**src/rtl/arbitro_memoria_dados.sv**
```systemverilog
// Data-memory port arbiter between the MEM stage (default owner) and the UART debug/loader engine.
// The UART gets a one-cycle grant, followed by an ack cycle. A starvation counter forces a grant under heavy CPU traffic.
`timescale 1ns/1ps
module arbitro_memoria_dados #(
  parameter int unsigned ADDR_W     = 7,
  parameter int unsigned DATA_W     = 32,
  parameter int unsigned MAX_ESPERA = 8
) (
  input  logic              clock,
  input  logic              reset,
  input  logic              cpu_ler,
  input  logic              cpu_escrever,
  input  logic [ADDR_W-1:0] cpu_endereco,
  input  logic [DATA_W-1:0] cpu_dado_escrever,
  output logic [DATA_W-1:0] cpu_dado_ler,
  output logic              cpu_parada,
  input  logic              uart_req,
  input  logic              uart_escrever,
  input  logic [ADDR_W-1:0] uart_endereco,
  input  logic [DATA_W-1:0] uart_dado_escrever,
  output logic              uart_ack,
  output logic [DATA_W-1:0] uart_dado_ler,
  output logic              mem_ler,
  output logic              mem_escrever,
  output logic [ADDR_W-1:0] mem_endereco,
  output logic [DATA_W-1:0] mem_dado_escrever,
  input  logic [DATA_W-1:0] mem_dado_ler
);

  localparam int unsigned ESPERA_W = 8;
  localparam logic [ESPERA_W-1:0] ESPERA_MAX = ESPERA_W'(MAX_ESPERA);

  typedef enum logic [1:0] {
    ST_CPU  = 2'd0,
    ST_UART = 2'd1,
    ST_ACK  = 2'd2
  } estado_t;

  estado_t             estado, estado_prox;
  logic [ESPERA_W-1:0] espera, espera_prox;
  logic                ack_prox;
  logic [DATA_W-1:0]   dado_prox;
  logic                cpu_acesso;

  assign cpu_acesso   = cpu_ler | cpu_escrever;
  assign cpu_dado_ler = mem_dado_ler;

  // State, starvation counter and registered UART outputs
  always_ff @(posedge clock) begin
    if (reset) begin
      estado        <= ST_CPU;
      espera        <= '0;
      uart_ack      <= 1'b0;
      uart_dado_ler <= '0;
    end else begin
      estado        <= estado_prox;
      espera        <= espera_prox;
      uart_ack      <= ack_prox;
      uart_dado_ler <= dado_prox;
    end
  end

  // Next state, port mux and stall
  always_comb begin
    estado_prox       = estado;
    espera_prox       = espera;
    ack_prox          = 1'b0;
    dado_prox         = uart_dado_ler;
    cpu_parada        = 1'b0;
    mem_ler           = cpu_ler;
    mem_escrever      = cpu_escrever;
    mem_endereco      = cpu_endereco;
    mem_dado_escrever = cpu_dado_escrever;

    unique case (estado)
      ST_CPU: begin
        if (uart_req && cpu_acesso && (espera != ESPERA_MAX)) begin
          espera_prox = espera + ESPERA_W'(1);
        end
        if (uart_req && (!cpu_acesso || (espera == ESPERA_MAX))) begin
          estado_prox = ST_UART;
          espera_prox = '0;
        end
      end
      ST_UART: begin
        mem_endereco      = uart_endereco;
        mem_dado_escrever = uart_dado_escrever;
        cpu_parada        = cpu_acesso;
        espera_prox       = '0;
        if (uart_req) begin
          mem_ler      = ~uart_escrever;
          mem_escrever = uart_escrever;
          ack_prox     = 1'b1;
          estado_prox  = ST_ACK;
          if (!uart_escrever) begin
            dado_prox = mem_dado_ler;
          end
        end else begin
          // Request vanished before the grant: release the port without an ack
          mem_ler      = 1'b0;
          mem_escrever = 1'b0;
          estado_prox  = ST_CPU;
        end
      end
      ST_ACK: begin
        estado_prox = ST_CPU;
      end
      default: begin
        estado_prox = ST_CPU;
      end
    endcase

    if (reset) begin
      mem_ler      = 1'b0;
      mem_escrever = 1'b0;
    end
  end

endmodule
```
**config.mk**
```make
export PLATFORM = asap7
export DESIGN_NAME = arbitro_memoria_dados
export DESIGN_NICKNAME = d
export VERILOG_FILES = /design/src/rtl/arbitro_memoria_dados.sv
export SDC_FILE = /design/constraint.sdc
export NUM_CORES = 1
export LEC_CHECK = 0
export CORE_MARGIN = 1
export CORE_UTILIZATION = 27
export CORNER = TC
export DETAILED_ROUTE_END_ITERATION = 7
export DONT_BUFFER_PORTS = 1
export MAX_ROUTING_LAYER = M5
export PLACE_DENSITY_LB_ADDON = 0.25
export SLEW_MARGIN = 20
export SYNTH_ARGS = -nofsm -noshare
export SYNTH_HDL_FRONTEND = slang
export SYNTH_SLANG_ARGS = --single-unit
```
**constraint.sdc**
```tcl
# times in ps, capacitances in fF
create_clock -name clock -period 500 [get_ports clock]
set_input_delay 75 -clock clock [delete_from_list [all_inputs] [get_ports clock]]
set_output_delay 75 -clock clock [all_outputs]
set_load 1 [all_outputs]
```
==> results.ini, run 1 <==
[cts]
cts_max_path_buffers=2
cts-buffers-inserted=5
cts_post_setup_buffers_inserted=0
worst_skew_pair.late_latency_ps=57
cts_tree=done
clk_transition_reported_paths_ps=25
cts_hold_buf=0
numClockSinks=43
cts_resized=0
cts-htree-levels=2
cts-root-buf=BUFx4

[global_routing]
global_route.peak_usage_layer=M2
global_route.usage.total=0.0709
first_pass_grt_wire_length_mm=1.33
vias_in_the_first_global_route=2699
overflow_left_after_global_routing=0
globalRoutem4Util=0.0328
grtUsagem3=0.0860
grt_start_max_net_pins=66
groute.layer.m2.usage=0.137

[worst_setup_path]
setup.worst_path.class=reg -> out
startpoint_type=register
r2r-start=estado[1]$_SDFFE_PP0P_
crit_fanout=44
timing.rr.end=espera[6]$_SDFFE_PP0P_
cp-end-kind=output pin
cp_slowest_stage_delay_ps=60
ff2ff_path_depth=5
worst_path_dominant_cell_family=buffers and inverters
critical_path.slowest_cell=DFFHQNx1
crit_chain=BUFx3 -> NAND2x1 -> BUFx3 -> AND2x2 -> OA21x2
worst-endpoint-required_ps=425
crit_top_cell=BUFx3
critical_path_arrival_ps=332
setup.reg_to_reg.worst_slack_ps=190
critPathBufInv=2

[hold_path]
min_to=espera[0]$_SDFFE_PP0P_
timing.hold.worst.class=in -> reg
min_path_cells=1
hold_path.startpoint=reset

[placement]
finalWeightedCongestion=0.718
dp.final_hpwl_um=708
dpl_worst_slack_ps=166
io_buffers=0

[logic_synthesis]
synth_seq_cells=43
synth_top_area_frac=0.329
post_synth_num_cell_types=24
postSynth.asyncResetShare=0
synth.cell_area_um2=38.1
post_synth_inst_count=336
synth-main-ff-cell=DFFHQNx1
synth_sequential_area_ratio=0.329
synth_top_area_cell=DFFHQNx1
yosys_warnings=1
synth_nets=452
synth.avg_cell_area_um2=0.113
yosys-top-cells-area=DFFHQNx1 33%, AND3x1 10%, OA211x2 10%

[detailed_routing]
m4_wirelength_um=140
num_vias=2763
drt-total-wl_um=914
wl_m3_um=331
drt_iter0_markers=127
drt_drc_violations_left=0
wl_per_cell_um=2.42
m2_length_um=411
detail_route.first_pass.iterations=4
remaining_antenna_violation_count=0
drt-vias-per-instance=7.31

[sta]
slew_viol_final=0
hold_viol_final=0
layout_worst_path_cycle_share=0.815
hold-worst-slack_ps=5.38
layout_min_cycle_time_ps=407
clock_skew_ps=3.46
max_slew.worst_pin.slew_ps=244
timing.max_slew.rel_slack=0.238
grt_setup_unrepaired=false
layout_setup_ws_ps=92.6
fmaxAchievable_mhz=2450
setup-violations-final=0
final.setup.tns_ps=0

[cells_and_area]
fraction_of_final_layout_cells_with_drive_strength_greater_than_1=0.199
design.final.nets=407
final-seq-area_um2=12.5
synthToLayoutAreaGrowth_pct=-2.83
area_of_combinational_cells_with_multiple_inputs_um2=18.8
antenna_cells=0
fillCellCount=590

[floorplanning]
initial_core_util=0.277
fp-row-count=43
die_area_um2=192
floorplan.die.height_um=13.9
boundaryPins=223
floorplan.die.width_um=13.9
core_area_um2=137

[run_status]
outcome=finished, final reports clean

[job]
cap_viol_max_count=0

[power_and_ir_drop]
p_leak_nw=31.8
power.density_cell_area_mw_per_mm2=4870
vdd_ir_drop_max_mv=1.21

area by class of cell:
class	instances	area share
timing repair buffer	4	0.00946
sequential	43	0.339
clock buffer	6	0.0158
tap	86	0.0678
clock inverter	2	0.00394
multi-input combinational	191	0.509
inverter	46	0.0548
kinds of logic (layout without fill, tap and decap cells):
| logic type | Yosys count | count (layout) | synth area share |
|---|---|---|---|
| AND/OR/NAND/NOR | 105 | 105 | 0.248 |
| buffers and inverters | 102 | 58 | 0.176 |
| AO/OA/AOI/OAI | 85 | 85 | 0.243 |
| flip-flops | 43 | 43 | 0.329 |
| XOR/XNOR | 1 | 1 | 0.00421 |
worst reg2reg max path: stages (launching register included):
cell,delay [ps]
DFFHQNx1,60
BUFx3,53
NAND2x1,39
BUFx3,57
AND2x2,56
AND4x1,35
cell usage after synthesis (all sizes together), types with 2 or more instances:
cell     n
NAND2   37
AOI21    2
OR5      2
AO31     4
AND4     7
AND3    44
INV     46
OR3      2
NOR2     4
OA211   33
AND2     4
BUF     56
OR4      4
OA21     2
AO21    42
DFFHQN  43
worst max-delay path by stage:
stage	from	cells after the start	slack, ps	end
after floorplan	uart_req	5	230	mem_ler
after global placement	estado[1]$_SDFFE_PP0P_	5	166	mem_escrever
after detailed placement	estado[1]$_SDFFE_PP0P_	5	166	mem_escrever
after CTS	estado[1]$_SDFFE_PP0P_	5	100	mem_escrever
after global routing	estado[1]$_SDFFE_PP0P_	5	79	mem_escrever
final	estado[1]$_SDFFE_PP0P_	5	93	mem_escrever
routing by layer:
| metal | vias to the layer above | share of wire |
|---|---|---|
| M7 | - | 0 |
| M6 | 0 | 0 |
| M5 | 0 | 0.033 |
| M4 | 67 | 0.15 |
| M3 | 311 | 0.36 |
| M2 | 1370 | 0.45 |
| M1 | 1015 | - |
state kept, by name, summed over array words and instances (netlist names):
name           count
uart_dado_ler     32
uart_ack           1
estado             2
espera             8
through the flow:
step / area (um2) / utilization / cells / power, mW
final: 37.0 / 0.269 / 378 / 0.180
after global routing: 37.0 / 0.269 / 378 / 0.186
after CTS: 37.0 / 0.269 / 378 / 0.182
after detailed placement: 36.3 / 0.264 / 370 / 0.129
after global placement: 36.3 / 0.264 / 370 / 0.129
after floorplan: 38.1 / - / 336 / 0.133
layout by cell type, fill, tap and decap left out, types with 2 or more instances in the layout:
master and count:
BUFx3 4, INVx1 45, OA211x2 33, AND3x1 44, AND4x1 7, OA21x2 2, DFFHQNx1 43, AND2x2 4
BUFx4 5, INVx3 2, AO31x2 4, AO21x1 42, OR4x1 4, NAND2x1 37, NOR2x1 4, OR3x1 2
OR5x1 2, AOI21x1 2
power by group:
part           internal [mW]  switching (mW)
clock network         0.0218          0.0337
registers              0.103         0.00121
logic                0.00923          0.0110
No activity file was read; power rests on OpenSTA's default activity.
==> run 2: changes to the inputs <==
==> constraint.sdc (replaced) <==
# times in ps, capacitances in fF
create_clock -name clock -period 390 [get_ports clock]
set_input_delay 58.5 -clock clock [delete_from_list [all_inputs] [get_ports clock]]
set_output_delay 58.5 -clock clock [all_outputs]
set_load 1 [all_outputs]
==> results.ini, run 2 (same netlist as run 1, synthesis figures left out) <==
[worst_setup_path]
crit_fanout=44
cp_slowest_stage_delay_ps=61
critical_path_arrival_ps=311
startpoint_type=register
setup.worst_path.class=reg -> out
critical_path.slowest_cell=DFFHQNx1
worst_path_dominant_cell_family=buffers and inverters
worst-endpoint-required_ps=332
critPathBufInv=2
crit_chain=BUFx3 -> NAND2x1 -> BUFx4f -> AO21x1
cp-end-kind=output pin

[power_and_ir_drop]
vdd_ir_drop_max_mv=2.28
power.density_cell_area_mw_per_mm2=6470
totalPowerFinal_uw=243
p_leak_nw=32.8

[cells_and_area]
fillCellCount=599
finalCoreUtilization=0.274
mostFrequentLayoutCell=INVx1
fin_area_um2=37.6
top_regs=uart_dado_ler x32, espera x8, estado x2
synthToLayoutAreaGrowth_pct=-1.30
number_of_flip_flops_under_the_largest_register_name=32
final-seq-area_um2=12.5
antenna_cells=0
finalNonFillerCells=382
design.final.nets=411
fraction_of_final_layout_cells_with_drive_strength_greater_than_1=0.209
layout.cells.most_common_list=45 x INVx1, 44 x AND3x1, 43 x DFFHQNx1
area_of_combinational_cells_with_multiple_inputs_um2=18.8
top_register=uart_dado_ler

[floorplanning]
initial_core_util=0.277
die_area_um2=192
floorplan.die.width_um=13.9
floorplan.die.height_um=13.9
boundaryPins=223
core_area_um2=137
fp-row-count=43

[sta]
layout_min_cycle_time_ps=370
slew_viol_final=0
hold-worst-slack_ps=6.19
grt_setup_unrepaired=false
layout_setup_ws_ps=20.1
final.setup.tns_ps=0
setup-violations-final=0
layout_worst_path_cycle_share=0.948
clock_skew_ps=3.61
max_slew.worst_pin.slew_ps=120
fmaxAchievable_mhz=2700
hold_viol_final=0
timing.max_slew.rel_slack=0.626

[detailed_routing]
detail_route.first_pass.iterations=4
drt_iter0_markers=81
drt-vias-per-instance=7.14
m2_length_um=399
remaining_antenna_violation_count=0
m4_wirelength_um=148
num_vias=2727
wl_m3_um=350
drt_drc_violations_left=0
wl_per_cell_um=2.41
drt-total-wl_um=922

[global_routing]
overflow_left_after_global_routing=0
vias_in_the_first_global_route=2711
global_route.usage.total=0.0723
grt_start_max_net_pins=45
first_pass_grt_wire_length_mm=1.35

[cts]
clk_transition_reported_paths_ps=26
cts_tree=done
cts-buffers-inserted=5
cts-htree-levels=2
worst_skew_pair.late_latency_ps=57
cts_post_setup_buffers_inserted=0
numClockSinks=43
cts_max_path_buffers=2
cts-root-buf=BUFx4

[hold_path]
timing.hold.worst.class=in -> reg

[placement]
dpl-instance-area_um2=36.5
placedCellCount=372
dp.final_hpwl_um=732
dpl_worst_slack_ps=77.1
finalWeightedCongestion=0.721
io_buffers=0

[run_status]
outcome=finished, final reports clean

[job]
cap_viol_max_count=0

==> run 2: changes by cell type in the layout (fill, tap and decap cells not counted) <==
cell	previous run	this run
BUFx4f	0	2
BUFx10	0	1
BUFx2	1	2
BUFx6f	0	1
INVx3	2	1
==> run 2: path summary, 6_finish.rpt <==
kind / slack, ps / start / depth (start not counted) / to
max: 20 / estado[1]$_SDFFE_PP0P_ / 4 / mem_dado_escrever[10]
min: 6 / reset / 2 / espera[0]$_SDFFE_PP0P_
max reg2reg: 105 / estado[0]$_SDFFE_PP0P_ / 5 / espera[7]$_SDFFE_PP0P_
min reg2reg: 81 / espera[0]$_SDFFE_PP0P_ / 3 / espera[0]$_SDFFE_PP0P_
==> run 2: layer usage <==
| metal | track usage | part of all wire |
|---|---|---|
| M7 | - | 0 |
| M2 | 0.139 | 0.43 |
| M5 | 0.0120 | 0.026 |
| M6 | - | 0 |
| M4 | 0.0341 | 0.16 |
| M3 | 0.0900 | 0.38 |
==> run 2: worst register-to-register path, stage delays in order, from the launching register on <==
cell	delay, ps
DFFHQNx1	69
INVx1	23
BUFx3	56
OA211x2	66
AO31x2	31
AND4x1	30
==> run 2: area by class of cell <==
| cell class | count | area share |
|---|---|---|
| clock inverter | 1 | 0.00194 |
| timing repair buffer | 8 | 0.0202 |
| sequential | 43 | 0.334 |
| inverter | 46 | 0.0539 |
| tap | 86 | 0.0667 |
| multi-input combinational | 191 | 0.501 |
| clock buffer | 7 | 0.0221 |
==> run 2: repair_timing <==
item | CTS | global route
hold buffers | 2 | 0
setup endpoints to repair | 0 | 39
hold endpoints to repair | 3 | 0
resized for setup | 0 | 2
==> run 2: report_power, final <==
group / total (mW) / internal, mW / switching (mW)
combinational: 0.0263 / 0.0122 / 0.0141
sequential: 0.134 / 0.132 / 0.00153
clock: 0.0831 / 0.0397 / 0.0434
==> run 3: changes to the inputs <==
--- a/config.mk
+++ b/config.mk
@@ -5,6 +5,7 @@
 export SDC_FILE = /design/constraint.sdc
 export NUM_CORES = 1
 export LEC_CHECK = 0
+export CORE_ASPECT_RATIO = 0.6
 export CORE_MARGIN = 1
 export CORE_UTILIZATION = 27
 export CORNER = TC
==> results.ini, run 3 (same netlist as run 1, synthesis figures left out) <==
[cells_and_area]
layout.cells.most_common_list=45 x INVx1, 44 x AND3x1, 43 x DFFHQNx1
mostFrequentLayoutCell=INVx1
top_register=uart_dado_ler
top_regs=uart_dado_ler x32, espera x8, estado x2
number_of_flip_flops_under_the_largest_register_name=32
antenna_cells=0
design.final.nets=410
synthToLayoutAreaGrowth_pct=-3.22
fraction_of_final_layout_cells_with_drive_strength_greater_than_1=0.204

[worst_setup_path]
setup.worst_path.class=reg -> out
cp-end-kind=output pin
crit_fanout=25
critical_path_arrival_ps=298
startpoint_type=register
worst-endpoint-required_ps=332

[sta]
hold-worst-slack_ps=7.37
layout_worst_path_cycle_share=0.914
hold_viol_final=0
timing.max_slew.rel_slack=0.572
final.setup.tns_ps=0
clock_skew_ps=3.82
layout_min_cycle_time_ps=357
setup-violations-final=0
slew_viol_final=0
max_slew.worst_pin.slew_ps=137
grt_setup_unrepaired=false
fmaxAchievable_mhz=2800

[floorplanning]
die_area_um2=194
floorplan.die.height_um=11.2
initial_core_util=0.280
fp-row-count=33
floorplan.die.width_um=17.3
boundaryPins=223
core_area_um2=136

[detailed_routing]
wl_m3_um=320
detail_route.first_pass.iterations=4
drt-total-wl_um=927
num_vias=2784
m4_wirelength_um=113
m2_length_um=349
drt_drc_violations_left=0
drt_iter0_markers=34
remaining_antenna_violation_count=0
wl_per_cell_um=2.58
drt-vias-per-instance=7.73

[global_routing]
vias_in_the_first_global_route=2743
first_pass_grt_wire_length_mm=1.37
overflow_left_after_global_routing=0
grt_start_max_net_pins=65
global_route.usage.total=0.0711

[job]
cap_viol_max_count=0

[cts]
worst_skew_pair.late_latency_ps=57
cts_max_path_buffers=2
numClockSinks=43
cts_tree=done
cts-buffers-inserted=5
cts_post_setup_buffers_inserted=0
cts-htree-levels=2
cts-root-buf=BUFx4
clk_transition_reported_paths_ps=28

[placement]
dp.final_hpwl_um=715
finalWeightedCongestion=0.581
io_buffers=0

[hold_path]
timing.hold.worst.class=in -> reg

[power_and_ir_drop]
vdd_ir_drop_max_mv=1.33
power.density_cell_area_mw_per_mm2=6580
p_leak_nw=32.7

[run_status]
outcome=finished, final reports clean

run 3: cell count changes in the layout (fill, tap and decap cells not counted), sizes merged:
cell and change:
BUF -2
run 3: path summary, 6_finish.rpt:
kind	depth (start not counted)	end	slack (ps)	startpoint
setup / recovery	4	mem_dado_escrever[26]	33	estado[0]$_SDFFE_PP0P_
hold / removal	2	espera[0]$_SDFFE_PP0P_	7	reset
setup reg to reg	5	espera[7]$_SDFFE_PP0P_	99	estado[0]$_SDFFE_PP0P_
hold reg to reg	3	espera[7]$_SDFFE_PP0P_	80	espera[7]$_SDFFE_PP0P_
run 3: final cells by class:
class	count	area, um2
clock buffers	6	0.714
clock inverters	1	0.102
well taps	66	1.92
multi-input cells	191	18.8
fillers	631	99.3
repair buffers	7	0.700
inverters	46	2.03
flip-flops and latches	43	12.5
run 3: worst max-delay path, stage by stage (launching register included):
cell and delay, ps:
DFFHQNx1 70, INVx1 20, NAND2x1 69, BUFx6f 46
AO21x1 28
run 3: per-layer routing:
layer | vias up | share of wire | global-route usage
M1 | 1020 | - | -
M2 | 1306 | 0.38 | 0.118
M3 | 266 | 0.35 | 0.0824
M4 | 192 | 0.12 | 0.0396
M5 | 0 | 0.15 | 0.0344
M6 | 0 | 0 | -
M7 | - | 0 | -
run 3: where the power goes:
| group | total, mW | internal, mW | leakage [nW] | switching (mW) |
|---|---|---|---|---|
| registers | 0.134 | 0.132 | 9.44 | 0.00160 |
| clock network | 0.0823 | 0.0358 | 1.03 | 0.0466 |
| logic | 0.0263 | 0.0122 | 22.2 | 0.0140 |
run 3: per-stage QoR:
step / cells / util / setup slack [ps] / power, mW / instance area [um2]
floorplan: 336 / - / 142 / 0.170 / 38.1
global placement: 351 / 0.264 / 107 / 0.166 / 35.9
detailed placement: 351 / 0.264 / 101 / 0.166 / 35.9
CTS: 360 / 0.271 / 31.8 / 0.244 / 36.8
global route: 360 / 0.271 / 17.7 / 0.251 / 36.8
finish: 360 / 0.271 / 33.4 / 0.242 / 36.8
run 3: timing repair:
item / 4_1_cts / 5_1_grt
hold endpoints to repair: 3 / 0
gates resized for setup: 0 / 0
hold buffers: 2 / 0
